`src/rtl/fetch_ctrl_if.sv`:
```
// -----------------------------------------------------------------------------
// fetch_ctrl_if
//
// Bundles every non-clock signal of the fetch controller: the instruction
// memory read port, the fetch enable, the execute-stage redirect and the
// valid/ready stream toward decode.
//
// Signals
//   imem_addr  : byte address to instruction memory (fetch side drives)
//   imem_instr : instruction word for imem_addr, same cycle (memory drives)
//   fetch_en   : 1 = new fetches allowed, 0 = pause (buffer still drains)
//   br_valid   : one-cycle redirect request from execute
//   br_target  : redirect byte address, used when br_valid = 1
//   out_valid  : head buffer entry valid toward decode
//   out_ready  : decode accepts the head entry this cycle
//   out_instr  : head entry instruction word (0 when out_valid = 0)
//   out_pc     : head entry byte address (0 when out_valid = 0)
//   out_pc8    : out_pc + 8, modulo 2^32 (0 when out_valid = 0)
//
// Modports
//   master : the fetch controller
//   slave  : the surrounding pipeline / memory / testbench
// -----------------------------------------------------------------------------
interface fetch_ctrl_if;
    logic [31:0] imem_addr;
    logic [31:0] imem_instr;
    logic        fetch_en;
    logic        br_valid;
    logic [31:0] br_target;
    logic        out_valid;
    logic        out_ready;
    logic [31:0] out_instr;
    logic [31:0] out_pc;
    logic [31:0] out_pc8;

    modport master (
        output imem_addr,
        input  imem_instr,
        input  fetch_en,
        input  br_valid,
        input  br_target,
        output out_valid,
        input  out_ready,
        output out_instr,
        output out_pc,
        output out_pc8
    );

    modport slave (
        input  imem_addr,
        output imem_instr,
        output fetch_en,
        output br_valid,
        output br_target,
        input  out_valid,
        output out_ready,
        input  out_instr,
        input  out_pc,
        input  out_pc8
    );
endinterface : fetch_ctrl_if

```
`src/rtl/fetch_ctrl.sv`:
```
// -----------------------------------------------------------------------------
// fetch_ctrl
//
// Instruction fetch controller. Keeps a word-aligned fetch PC (fpc), reads the
// instruction memory combinationally at fpc, and captures {pc, instr} pairs
// into a 2-entry in-order buffer that feeds decode through a valid/ready
// handshake. A redirect from execute flushes the buffer and reloads fpc.
//
// Parameters
//   RESET_PC : fetch address after reset; bits [1:0] are forced to zero
//
// Ports
//   clk   : single clock, all state updates on the rising edge
//   reset : synchronous, active-high; overrides every other input
//   bus   : fetch_ctrl_if.master (memory port, redirect, decode stream)
//
// Behaviour summary
//   pop     = out_valid & out_ready (head removed at the edge)
//   capture = !br_valid & fetch_en & (count < 2 | pop)
//   redirect: count -> 0, fpc -> {br_target[31:2], 2'b00}, no capture.
//             A pop in the same cycle still counts as accepted by decode.
//   There is no bypass: an entry captured at edge N is visible at N+1.
// -----------------------------------------------------------------------------
module fetch_ctrl #(
    parameter logic [31:0] RESET_PC = 32'h0000_0000
) (
    input  logic         clk,
    input  logic         reset,
    fetch_ctrl_if.master bus
);

    localparam logic [31:0] RESET_PC_ALIGNED = {RESET_PC[31:2], 2'b00};

    // -------------------------------------------------------------------------
    // State
    // -------------------------------------------------------------------------
    logic [31:0] fpc_q,   fpc_d;
    logic [1:0]  count_q, count_d;    // occupancy 0..2
    logic        head_q,  head_d;     // slot index of the oldest entry

    logic [31:0] ent_pc_q    [2];
    logic [31:0] ent_pc_d    [2];
    logic [31:0] ent_instr_q [2];
    logic [31:0] ent_instr_d [2];

    // -------------------------------------------------------------------------
    // Handshake decode
    // -------------------------------------------------------------------------
    logic       head_valid;
    logic       pop;
    logic       capture;
    logic       tail;

    assign head_valid = (count_q != 2'd0);
    assign pop        = head_valid && bus.out_ready;
    // A full buffer may still capture when the head leaves in the same cycle.
    assign capture    = !bus.br_valid && bus.fetch_en &&
                        ((count_q != 2'd2) || pop);
    // With two slots the tail is head+count mod 2; at count=2 it aliases the
    // head slot, which is only written when that head is popping.
    assign tail       = head_q ^ count_q[0];

    // -------------------------------------------------------------------------
    // Next-state logic
    // -------------------------------------------------------------------------
    always_comb begin
        // NOTE: every target gets a default first so no path leaves it unassigned, which would infer a latch.
        fpc_d       = fpc_q;
        count_d     = count_q;
        head_d      = head_q;
        ent_pc_d    = ent_pc_q;
        ent_instr_d = ent_instr_q;

        if (bus.br_valid) begin
            // Flush: a concurrent pop is already consumed by decode, the
            // remaining entries are simply discarded.
            count_d = 2'd0;
            head_d  = 1'b0;
            fpc_d   = {bus.br_target[31:2], 2'b00};
        end else begin
            if (pop) begin
                head_d = ~head_q;
            end

            if (capture) begin
                ent_pc_d[tail]    = fpc_q;
                ent_instr_d[tail] = bus.imem_instr;
                // Natural 32-bit wrap FFFF_FFFC -> 0000_0000.
                fpc_d             = fpc_q + 32'd4;
            end

            unique case ({capture, pop})
                2'b10:   count_d = count_q + 2'd1;
                2'b01:   count_d = count_q - 2'd1;
                default: count_d = count_q;
            endcase
        end
    end

    // -------------------------------------------------------------------------
    // Control registers
    // -------------------------------------------------------------------------
    always_ff @(posedge clk) begin
        // NOTE: non-blocking assignments keep every flop sampling pre-edge values regardless of statement order.
        if (reset) begin
            fpc_q   <= RESET_PC_ALIGNED;
            count_q <= 2'd0;
            head_q  <= 1'b0;
        end else begin
            fpc_q   <= fpc_d;
            count_q <= count_d;
            head_q  <= head_d;
        end
    end

    // -------------------------------------------------------------------------
    // Buffer storage
    // -------------------------------------------------------------------------
    // NOTE: the payload slots are deliberately not reset; count_q qualifies them and the outputs are masked when empty.
    always_ff @(posedge clk) begin
        ent_pc_q    <= ent_pc_d;
        ent_instr_q <= ent_instr_d;
    end

    // -------------------------------------------------------------------------
    // Outputs
    // -------------------------------------------------------------------------
    logic [31:0] head_pc;
    logic [31:0] head_instr;

    assign head_pc    = ent_pc_q[head_q];
    assign head_instr = ent_instr_q[head_q];

    assign bus.imem_addr = fpc_q;
    assign bus.out_valid = head_valid;
    assign bus.out_pc    = head_valid ? head_pc               : 32'd0;
    assign bus.out_instr = head_valid ? head_instr            : 32'd0;
    assign bus.out_pc8   = head_valid ? (head_pc + 32'd8)     : 32'd0;

    // -------------------------------------------------------------------------
    // Invariants
    // -------------------------------------------------------------------------
    a_count_range : assert property (@(posedge clk) disable iff (reset)
        count_q != 2'd3);
    a_fpc_aligned : assert property (@(posedge clk) disable iff (reset)
        fpc_q[1:0] == 2'b00);

endmodule : fetch_ctrl

```
`src/flat_wrapper.sv`:
```
// flat-port wrapper written by rule: the top's interface ports become plain ports
module fetch_ctrl_flat 
#(
    parameter logic [31:0] RESET_PC = 32'h0000_0000
)
  (clk, reset, bus_imem_addr, bus_imem_instr, bus_fetch_en, bus_br_valid, bus_br_target, bus_out_valid, bus_out_ready, bus_out_instr, bus_out_pc, bus_out_pc8);
  fetch_ctrl_if bus_i ();
  input  logic clk;
  input  logic reset;
  output wire logic [$bits(bus_i.imem_addr)-1:0] bus_imem_addr;
  input wire logic [$bits(bus_i.imem_instr)-1:0] bus_imem_instr;
  input wire logic [$bits(bus_i.fetch_en)-1:0] bus_fetch_en;
  input wire logic [$bits(bus_i.br_valid)-1:0] bus_br_valid;
  input wire logic [$bits(bus_i.br_target)-1:0] bus_br_target;
  output wire logic [$bits(bus_i.out_valid)-1:0] bus_out_valid;
  input wire logic [$bits(bus_i.out_ready)-1:0] bus_out_ready;
  output wire logic [$bits(bus_i.out_instr)-1:0] bus_out_instr;
  output wire logic [$bits(bus_i.out_pc)-1:0] bus_out_pc;
  output wire logic [$bits(bus_i.out_pc8)-1:0] bus_out_pc8;
  assign bus_imem_addr = bus_i.imem_addr;
  assign bus_i.imem_instr = bus_imem_instr;
  assign bus_i.fetch_en = bus_fetch_en;
  assign bus_i.br_valid = bus_br_valid;
  assign bus_i.br_target = bus_br_target;
  assign bus_out_valid = bus_i.out_valid;
  assign bus_i.out_ready = bus_out_ready;
  assign bus_out_instr = bus_i.out_instr;
  assign bus_out_pc = bus_i.out_pc;
  assign bus_out_pc8 = bus_i.out_pc8;
  fetch_ctrl #(.RESET_PC(RESET_PC)) u_core (.clk(clk), .reset(reset), .bus(bus_i));
endmodule
```
`config.mk`:
```
export PLATFORM = ihp-sg13g2
export DESIGN_NAME = fetch_ctrl_flat
export DESIGN_NICKNAME = d
export VERILOG_FILES = /design/src/rtl/fetch_ctrl_if.sv /design/src/rtl/fetch_ctrl.sv /design/src/flat_wrapper.sv
export SDC_FILE = /design/constraint.sdc
export NUM_CORES = 1
export LEC_CHECK = 0
export BUFFER_PORTS_ARGS = -buffer_cell sg13g2_buf_1
export CORE_ASPECT_RATIO = 1.4
export CORE_MARGIN = 20
export CORE_UTILIZATION = 30
export CTS_BUF_LIST = sg13g2_buf_8
export CTS_CLUSTER_DIAMETER = 150
export DETAILED_ROUTE_END_ITERATION = 16
export GPL_TIMING_DRIVEN = 0
export REMOVE_ABC_BUFFERS = 1
export SLEW_MARGIN = 10
export SYNTH_ARGS = -nofsm -noshare
export SYNTH_HDL_FRONTEND = slang
export SYNTH_SLANG_ARGS = --single-unit
```
`constraint.sdc`:
```
create_clock -name clk -period 2.45 [get_ports clk]
set_input_delay 0.49 -clock clk [delete_from_list [all_inputs] [get_ports clk]]
set_output_delay 0.49 -clock clk [all_outputs]
set_load 0.01 [all_outputs]
```
# Word level (Yosys, flattened, before mapping)

Cells that the tools add are included.

Flip-flop bits (word level): 163
Input bits: 69
Word-level logic and storage cells: 50

Add/subtract/negate cells: 4
Magnitude comparators: 3
Eq/ne operators: 3
Mux-type cells: 16
Bitwise gates (word level): 5
Reductions and logical operators: 11

Operators with widths:

| operator                                                    | count |
|---|---|
| 2-to-1 mux 32 bit                                           | 12 |
| bitwise mux 64 bit                                          | 2 |
| adder 32 x 3 -> 32 bit (second input constant)              | 1 |
| adder 32 x 4 -> 32 bit (second input constant)              | 1 |
| demux 32 bit (select 1 bit)                                 | 1 |
| nonzero test 2 bit                                          | 3 |
| >= comparator 2 bit (second input constant)                 | 2 |
| logical AND 1 bit                                           | 4 |
| NOT 1 -> 2 bit                                              | 2 |
| one-hot mux 2 bit (2 select lines)                          | 1 |
| adder 2 x 1 -> 2 bit (second input constant)                | 1 |
| == test 2 x 1 -> 1 bit (second input constant)              | 1 |
| == test 2 bit (second input constant)                       | 1 |
| less-than comparator 2 x 1 -> 1 bit (second input constant) | 1 |
| inequality test 2 bit (second input constant)               | 1 |
| NOT 1 bit                                                   | 2 |
| AND reduction 2 bit                                         | 1 |
| OR reduction 2 bit                                          | 1 |
| subtractor 2 x 1 -> 2 bit (second input constant)           | 1 |
| logical NOT 1 bit                                           | 1 |
| logical OR 1 bit                                            | 1 |
| bitwise XOR 1 bit                                           | 1 |

# Logic depth before layout (Yosys ltp)

Gate-level depths: netlist (run 1).

Depth in word-level cells: 7
Gate-level depth with buffers: 9

# Least setup slack after synthesis (run 1)

No wires, ideal clock.

Path kind: reg-to-output
Start point: register u_core.head_q
End point: output port bus_out_pc8[27]
Data arrival time: 1205 ps
Data required time: 1960 ps
Setup slack: 755 ps
Stages on the path, launching flop included: 9
Path through: dfrbpq_1 buf_16 and2_1 a22oi_1 buf_2 or4_1 buf_4 or4_1 a221oi_1

Cells in the longest elaborated chain, start to end: 6

Ends and longest elaborated chain:

| what                                                  | RTL line           | text |
|---|---|---|
| start: declaration                                    | fetch_ctrl.sv:39   | `logic head_q, head_d;` |
| start signal: assignment                              | fetch_ctrl.sv:108  | `head_q <= 1'b0;` |
| start signal: assignment                              | fetch_ctrl.sv:112  | `head_q <= head_d;` |
| NOT 1 -> 2 bit (not written as such)                  | fetch_ctrl.sv:131  | `assign head_pc = ent_pc_q[head_q];` |
| 2-to-1 mux 32 bit (not written as such) (3 in series) | fetch_ctrl.sv:131  |  |
| adder 32 x 4 -> 32 bit                                | fetch_ctrl.sv:138  | `assign bus.out_pc8 = head_valid ? (head_pc + 32'd8) : 32'd0;` |
| 2-to-1 mux 32 bit                                     | fetch_ctrl.sv:138  |  |
| end: declaration                                      | flat_wrapper.sv:19 | `output wire logic [$bits(bus_i.out_pc8)-1:0] bus_out_pc8;` |

Every way passes these cells. The select of a mux whose other input is x is not followed.

# Worst setup path in the final report (run 1)

Start point: register u_core.head_q
End point: output port bus_out_pc8[29]

The elaborated chain is that of the path after synthesis.

==> metrics.cfg, run 1 <==
[routing]
drc_errors=0
metal3_length_um=18260
first_iter_violations=443
drt-pass1-iter-count=4
wl_per_cell_um=31.60
wl_metal2_um=22750
ant_nets=0
totalWireLength_um=42880
vias_per_cell=5.666
num_vias=7689
wl_metal4_um=1865

[timing]
slew_headroom=0.8506
finalCriticalPeriod_ps=2394
whs_ps=313.4
timing.fmax_ghz=0.4178
drv_fanout=1
finClkSkew_ps=7.699
finalHoldViolCount=0
fin_ws_ps=56.46
fin_crit_sh=0.9770
worstMarginPinSlew_ps=374.5
slew_violations=0
setup_violations=0
grt_setup_unrepaired=true

[power_and_ir_drop]
peakVddDrop_mv=4.888
netSwitchingPower_mw=1.397
p_sw_frac=0.1904
p_per_area_nw_per_um2=356.8
power_mw=7.336
combPwrFrac=0.107
clockPowerShare=0.314
p_int_mw=5.937
p_leak_nw=2094
power_frac_seq=0.579

[synth]
synth_cells=893
synthesis.area_um2=16100
ys_ff_latch=157
synth_comb_area_leader=simple AND/OR/NAND/NOR gates
synth_simple_gate_area_frac=0.1901
synth_xor_area_frac=0.02073
ys_types=38
synth-compound-area-share=0.07414
yosys_warnings=1
seq_area_frac_synth=0.4777
ys.flop_type=dfrbpq_1
syn_avg_cell_area_um2=18.03
muxShareOfSynthArea=0.1670

[clock_network]
cts.sinks=157
clock_latency_ps=310
cts.clk_slew.worst_paths_ps=30
root_buffer=buf_8
cts.htree.levels=5
clockBufferDepth=3
cts_tree=done
cts_buffers=49

[global_routing]
antenna_found_initial=0
overflow=0
gr-usage-all-layers=0.07548
grt_max_degree=17
first_global_vias=7687
grt_first_pass_wirelength_um=61130

[critical_path]
critPathKind=reg -> out
ff2ff_setup_slack_ps=340
worst_setup_path_start_kind=flip-flop
end_kind=primary output
critPathCapture=bus_out_pc8[29]
arrival_ps=1900
cp.required_ps=1960
r2r_end=u_core.bus.imem_addr[24]
ff2ff_path_depth=8
reg2reg_from=u_core.bus.imem_addr[5]
critPathMaxFanout=8
worstSetupStartpoint=u_core.head_q

[floorplan]
coreArea_um2=52430
pin_count=198
die_w_um=235.8
initial_utilization=0.3071
die_height_um=314.1
dieArea_um2=74070
rows=71
taps=0

[placed_design]
pre_cts_ws_ps=-750.1
dp.cells=1239
gp_congestion=0.5261
io_buffers=189
placed_cell_area_um2=18290
hpwl_um=33440

[status]
status=complete, but fails checks
violations=max-fanout violations

[layout]
stdcell_count=1357
layout-drive-gt1-share=0.1105
diodes=0
area_growth_pct=27.68
finalNetCount=1425
stdcell_area_um2=20560

[worst_hold_path]
hold_path_startpoint=u_core.bus.imem_addr[23]
hp-class=reg -> reg

[run]
max-cap-violations=0

==> placed cells by master (no fill, tap or decap), types with 8 or more instances in the layout <==
cell type	n
nand2b_1	43
buf_1	278
xnor2_1	15
nor4_2	8
nand4_1	15
and4_1	9
nor4_1	15
mux2_1	146
nor2b_1	23
buf_2	41
buf_8	63
tiehi	157
nand2_1	58
xor2_1	8
nor3_2	8
dfrbpq_1	156
and2_1	14
nand3_1	19
o21ai_1	23
nor2_1	50
nor3_1	22
a21oi_1	83
inv_1	27
==> worst min-delay path by stage <==
stage                                     endpoint  depth (start not counted)
after floorplan                u_core.ent_pc_q[16]                          1
after global placement         u_core.ent_pc_q[49]                          1
after detailed placement       u_core.ent_pc_q[23]                          1
after CTS                      u_core.ent_pc_q[23]                          1
after global routing      u_core.bus.imem_addr[29]                          3
final                          u_core.ent_pc_q[23]                          1
==> what timing repair did <==
item                       4_1_cts  5_1_grt
pin swaps                       19       28
setup buffers                   44       28
resized for setup               73       40
hold buffers                     0        0
setup endpoints to repair       96       65
==> logic make-up (layout without fill, tap and decap cells) <==
family          Yosys count  in the layout
simple gates            323            323
buf+inv                 116            419
compound gates          124            124
flops                   157            157
xor+xnor                 23             23
mux                     148            148
other cells               2            163
==> final cells by class <==
| type | count | area, um^2 |
|---|---|---|
| sequential | 157 | 7693 |
| fill | 3309 | 31870 |
| inverter | 24 | 130.6 |
| multi-input combinational | 618 | 7359 |
| clock buffer | 49 | 1156 |
| timing repair buffer | 343 | 3019 |
| tie | 163 | 1183 |
| clock inverter | 3 | 16.33 |
==> worst max-delay path, cell delays in order (launching register included) <==
cell,delay (ps)
dfrbpq_2,190
buf_8,80
buf_1,80
buf_8,90
buf_8,80
buf_8,80
nand3b_1,120
a22oi_1,180
buf_1,120
nand3_1,80
or3_1,160
a221oi_1,200
buf_2,150
==> per-layer routing <==
metal	track usage	vias to the layer above	part of all wire
Metal1	-	3983	-
Metal2	0.1926	3495	0.53
Metal3	0.1137	205	0.43
Metal4	0.003857	6	0.043
Metal5	0	-	0.00019
==> power groups by stage <==
| stage | combinational [mW] | clock (mW) | sequential (mW) |
|---|---|---|---|
| finish | 0.786 | 2.31 | 4.24 |
| floorplan | 0.547 | 0 | 4.22 |
| global placement | 0.785 | 0 | 4.26 |
| CTS | 0.780 | 2.34 | 4.25 |
| global route | 0.870 | 2.46 | 4.28 |
| detailed placement | 0.737 | 0 | 4.27 |
==> state kept, by name (all words and copies together), names as in the netlist <==
name and cells:
u_core.bus.imem_addr 30, u_core.count_q 2, u_core.ent_instr_q 64, u_core.ent_pc_q 60, u_core.head_q 1
==> metrics by stage <==
| step | util | TNS (ps) |
|---|---|---|
| 2_1_floorplan | - | -219570 |
| 3_3_place_gp | 0.3367 | -644540 |
| 3_5_place_dp | 0.3489 | -45940 |
| 4_1_cts | 0.3863 | -137.8 |
| 5_1_grt | 0.3921 | -732.6 |
| 6_report | 0.3921 | 0 |
==> cells in the mapped netlist, types with 7 or more instances <==
cell | number | area share
buf_4 | 17 | 0.015
a21o_1 | 7 | 0.0055
and4_1 | 11 | 0.0099
nand2b_1 | 43 | 0.024
nor2_1 | 50 | 0.023
xor2_1 | 8 | 0.0072
xnor2_1 | 15 | 0.014
mux2_1 | 146 | 0.16
nor4_2 | 7 | 0.0095
nor4_1 | 16 | 0.011
and3_1 | 7 | 0.0055
nand4_1 | 15 | 0.010
o21ai_1 | 23 | 0.013
and2_1 | 18 | 0.010
a21oi_1 | 84 | 0.047
dfrbpq_1 | 157 | 0.48
nor2b_1 | 25 | 0.014
inv_1 | 24 | 0.0081
buf_1 | 47 | 0.021
nor3_1 | 27 | 0.015
nand2_1 | 60 | 0.027
buf_2 | 21 | 0.012
nand3_1 | 19 | 0.011
Power figures use the tool's default switching activity.
==> run 2, diff against run 1 <==
PLACE_DENSITY = 0.48   (was unset)
==> metrics.cfg, run 2 (synthesis gave the netlist of run 1 again) <==
[status]
status=complete, but fails checks
violations=max-fanout violations

[routing]
drt-pass1-iter-count=4  ; unchanged
wl_per_cell_um=32.09  ; +1.6%
drc_errors=0  ; unchanged
totalWireLength_um=42560  ; -0.77%
vias_per_cell=5.580  ; -1.5%
first_iter_violations=372  ; -16%
ant_nets=0  ; unchanged
num_vias=7399  ; -3.8%

[critical_path]
arrival_ps=1960  ; +60 ps
ff2ff_setup_slack_ps=260  ; -80 ps
ff2ff_path_depth=9  ; +1
critPathMaxFanout=8  ; unchanged
worst_setup_path_start_kind=flip-flop
cp.required_ps=1960  ; about the same
r2r_end=u_core.ent_instr_q[47]
critPathKind=reg -> out
reg2reg_from=u_core.head_q
end_kind=primary output

[worst_hold_path]
hp-class=reg -> reg
hold_depth=1  ; unchanged
hold_path_startpoint=u_core.ent_pc_q[60]
hold_end=u_core.ent_pc_q[60]

[global_routing]
first_global_vias=7854  ; +2.2%
grt_max_degree=17  ; unchanged
grt_first_pass_wirelength_um=62240  ; +1.8%
antenna_found_initial=0  ; unchanged
overflow=0  ; unchanged
gr-usage-all-layers=0.07696  ; +0.001482

[placed_design]
io_buffers=189  ; unchanged
hpwl_um=33230  ; -0.62%
gp_congestion=0.5365  ; +2.0%

[floorplan]
taps=0  ; unchanged
die_w_um=235.8  ; unchanged
die_height_um=314.1  ; unchanged
initial_utilization=0.3071  ; unchanged
rows=71  ; unchanged
coreArea_um2=52430  ; unchanged
pin_count=198  ; unchanged
dieArea_um2=74070  ; unchanged

[timing]
slew_violations=0  ; unchanged
finalHoldViolCount=0  ; unchanged
worstMarginPinSlew_ps=417.5  ; +42.96 ps
slew_headroom=0.8335  ; -0.01713
grt_setup_unrepaired=true
finClkSkew_ps=5.136  ; -2.563 ps
fin_crit_sh=0.9994  ; +0.02249
timing.fmax_ghz=0.4084  ; -2.2%
finalCriticalPeriod_ps=2449  ; +55.09 ps
drv_fanout=1  ; unchanged
setup_violations=0  ; unchanged

[clock_network]
cts_tree=done
cts.clk_slew.worst_paths_ps=30  ; about the same
cts.sinks=157  ; unchanged
clock_latency_ps=310  ; about the same
root_buffer=buf_8
cts_buffers=49  ; unchanged
ctsHoldBuffers=0  ; unchanged
cts.htree.levels=5  ; unchanged
clockBufferDepth=3  ; unchanged

[layout]
regMostFlops=u_core.ent_instr_q
largest_register_ffs=64  ; unchanged
final_common_cell=buf_1
layout-drive-gt1-share=0.1056  ; -0.004957
area_growth_pct=25.43
finalNetCount=1394  ; -2.2%
final_cell_mix=258 x buf_1, 157 x tiehi, 156 x dfrbpq_1
utilization=0.3852  ; -0.006886
diodes=0  ; unchanged

[run]
max-cap-violations=0  ; unchanged

[power_and_ir_drop]
power_mw=7.300  ; -0.48%
peakVddDrop_mv=6.395  ; +31%
p_leak_nw=2107  ; +0.59%
p_per_area_nw_per_um2=361.5  ; +1.3%

run 2: changes by cell type in the layout (fill, tap and decap cells not counted), moves of 2 or more:
| cell | change |
|---|---|
| nand2_2 | -2 |
| buf_2 | -8 |
| buf_4 | +2 |
| nand2_1 | +2 |
| nor2_2 | +2 |
| buf_1 | -20 |
| buf_8 | -2 |
| nor2_1 | -2 |
| buf_16 | -3 |
run 2: routing by layer:
metal	track usage	wire, um
Metal5	0	0
Metal4	0	853
Metal3	0.1200	18510
Metal2	0.1952	23190
run 2: metrics by stage:
stage / cells / setup slack [ps] / hold WS [ps] / TNS [ps] / instance area, um^2
floorplan: 962 / -2635 / 298.1 / -219570 / 16280
global placement: 1151 / -6043 / 309.1 / -691810 / 17650
detailed placement: 1240 / -962.5 / 307.6 / -43460 / 18300
CTS: 1320 / -19.74 / 314.6 / -19.74 / 20040
global route: 1326 / -135.5 / 311.5 / -939.2 / 20200
finish: 1326 / 1.369 / 310.9 / 0 / 20200
run 2: how the worst max path moves through the flow:
| stage | from | cells past startpoint | endpoint |
|---|---|---|---|
| floorplan | u_core.head_q | 3 | u_core.ent_instr_q[32] |
| global placement | u_core.head_q | 3 | u_core.ent_pc_q[48] |
| detailed placement | bus_br_valid | 12 | u_core.ent_instr_q[6] |
| CTS | u_core.head_q | 10 | bus_out_pc8[21] |
| global route | u_core.head_q | 10 | bus_out_pc8[21] |
| finish | u_core.head_q | 9 | bus_out_pc8[21] |
run 2: what timing repair did:
action / 4_1_cts / 5_1_grt
setup buffers: 28 / 7
gates resized for setup: 64 / 29
endpoints found under the setup margin: 79 / 53
pin swaps: 14 / 16
run 2: final cells by class:
cell class / instances / area (um^2)
tie cells: 163 / 1183
flip-flops and latches: 157 / 7693
clock buffers: 49 / 1156
clock inverters: 3 / 16.33
multi-input cells: 618 / 7368
repair buffers: 312 / 2647
inverters: 24 / 132.5
fillers: 3354 / 32230
run 2: critical path: stages (launching register included):
cell and delay, ps:
dfrbpq_2 210, buf_8 100, buf_16 80, buf_4 90
mux2_2 170, and2_2 130, and4_2 210, nand3b_1 90
a221oi_1 380, buf_2 190
run 2: power by group:
group | switching (mW) | internal (mW)
clock | 0.835 | 1.47
sequential | 0.186 | 4.05
combinational | 0.355 | 0.401
==> run 3, diff against run 2 <==
==> constraint.sdc (replaced) <==
create_clock -name clk -period 2.45 [get_ports clk]
set_input_delay 0.1225 -clock clk [delete_from_list [all_inputs] [get_ports clk]]
set_output_delay 0.1225 -clock clk [all_outputs]
set_load 0.01 [all_outputs]
==> metrics.cfg, run 3 (synthesis gave the netlist of run 1 again) <==
[status]
status=complete, but fails checks
violations=max-fanout violations

[power_and_ir_drop]
clockPowerShare=0.314  ; -0.002
p_per_area_nw_per_um2=358.5  ; -0.81%
peakVddDrop_mv=4.770  ; -25%
netSwitchingPower_mw=1.380  ; +0.28%
p_leak_nw=2094  ; -0.60%
combPwrFrac=0.107  ; +0.003
power_frac_seq=0.578  ; -0.003
p_int_mw=5.949  ; +0.45%
power_mw=7.331  ; +0.42%
p_sw_frac=0.1883  ; -0.0002531

[clock_network]
cts.clk_slew.worst_paths_ps=30  ; about the same
clockBufferDepth=3  ; unchanged
root_buffer=buf_8
cts.htree.levels=5  ; unchanged
clock_latency_ps=310  ; about the same
cts.sinks=157  ; unchanged
cts_tree=done
cts_buffers=49  ; unchanged

[layout]
utilization=0.3900  ; +0.004775
finalNetCount=1421  ; +1.9%
regMostFlops=u_core.ent_instr_q
final_common_cell=buf_1
diodes=0  ; unchanged
final_cell_mix=268 x buf_1, 157 x dfrbpq_1, 157 x tiehi
layout-drive-gt1-share=0.07095  ; -0.03463
largest_register_ffs=64  ; unchanged
area_growth_pct=26.99
stdcell_area_um2=20450  ; +1.2%

[floorplan]
rows=71  ; unchanged
die_w_um=235.8  ; unchanged
die_height_um=314.1  ; unchanged
dieArea_um2=74070  ; unchanged
taps=0  ; unchanged
pin_count=198  ; unchanged
coreArea_um2=52430  ; unchanged
initial_utilization=0.3071  ; unchanged

[routing]
wl_per_cell_um=31.66  ; -1.4%
totalWireLength_um=42830  ; +0.65%
drt-pass1-iter-count=4  ; unchanged
first_iter_violations=323  ; -13%
ant_nets=0  ; unchanged
vias_per_cell=5.565  ; -0.26%
drc_errors=0  ; unchanged
num_vias=7530  ; +1.8%

[critical_path]
cp.required_ps=2330  ; +370 ps
arrival_ps=2150  ; +190 ps
critPathMaxFanout=8  ; unchanged
critPathKind=reg -> out
end_kind=primary output
worst_setup_path_start_kind=flip-flop

[global_routing]
grt_first_pass_wirelength_um=62520  ; +0.45%
gr-usage-all-layers=0.07708  ; +0.0001170
overflow=0  ; unchanged
antenna_found_initial=0  ; unchanged
first_global_vias=7973  ; +1.5%
grt_max_degree=17  ; unchanged

[timing]
worstMarginPinSlew_ps=382.5  ; -34.98 ps
setup_violations=0  ; unchanged
fin_crit_sh=0.9269  ; -0.07256
whs_ps=24.73  ; -286.1 ps
finalHoldViolCount=0  ; unchanged
slew_violations=0  ; unchanged
finalCriticalPeriod_ps=2271  ; -177.8 ps
timing.fmax_ghz=0.4404  ; +7.8%
grt_setup_unrepaired=false
finClkSkew_ps=5.974  ; +0.8380 ps
tns_ps=0  ; unchanged
drv_fanout=1  ; unchanged
slew_headroom=0.8475  ; +0.01395

[worst_hold_path]
hp-class=in -> reg

[placed_design]
gp_congestion=0.5365  ; unchanged
placed_cell_area_um2=18300  ; unchanged
io_buffers=189  ; unchanged
hpwl_um=33230  ; unchanged

[run]
max-cap-violations=0  ; unchanged

==> run 3: cell type report <==
cell class | count | area [um^2]
clock inverter | 3 | 16.33
inverter | 24 | 130.6
multi-input combinational | 618 | 7298
timing repair buffer | 339 | 2972
sequential | 157 | 7691
tie | 163 | 1183
clock buffer | 49 | 1156
fill | 3346 | 31980
==> run 3: worst paths after layout <==
path	from	to	slack [ps]	depth (start not counted)
setup / recovery	u_core.head_q	bus_out_pc8[24]	180	10
hold reg to reg	u_core.ent_pc_q[60]	u_core.ent_pc_q[60]	310	1
hold / removal	bus_imem_instr[15]	u_core.ent_instr_q[15]	20	2
setup reg to reg	u_core.head_q	u_core.ent_instr_q[47]	370	9
==> run 3: critical path, stage by stage (launching register included) <==
cell and delay [ps]:
dfrbpq_1 210, buf_4 140, buf_2 130, buf_4 130, mux2_2 160, and2_2 160
nand4_1 130, buf_2 130, nor3_1 330, mux2_1 240, buf_1 90
==> run 3: through the flow <==
step / std cells / worst slack, ps
final: 1353 / 179.1
after global routing: 1353 / 5.877
after CTS: 1343 / 30.91
after detailed placement: 1240 / -595.0
after global placement: 1151 / -6043
after floorplan: 962 / -2635
==> run 3: layer usage <==
metal | vias to the layer above | wire length (um) | GRT usage
Metal4 | 0 | 736 | 0
Metal1 | 3976 | - | -
Metal2 | 3470 | 23380 | 0.1962
Metal3 | 84 | 18720 | 0.1197
Metal5 | - | 0 | 0
==> run 3: timing repair <==
action,CTS,global route
gates resized for setup,10,17
setup buffers,11,5
endpoints found under the hold margin,54,7
endpoints found under the setup margin,26,37
pin swaps,8,8
cloned,0,0
hold buffers,40,5
==> run 3: power by group through the flow <==
stage,Clock [mW],Sequential (mW),Combinational [mW]
finish,2.30,4.24,0.787
global route,2.46,4.28,0.883
CTS,2.35,4.24,0.790
detailed placement,0,4.27,0.739
global placement,0,4.27,0.798
floorplan,0,4.22,0.547
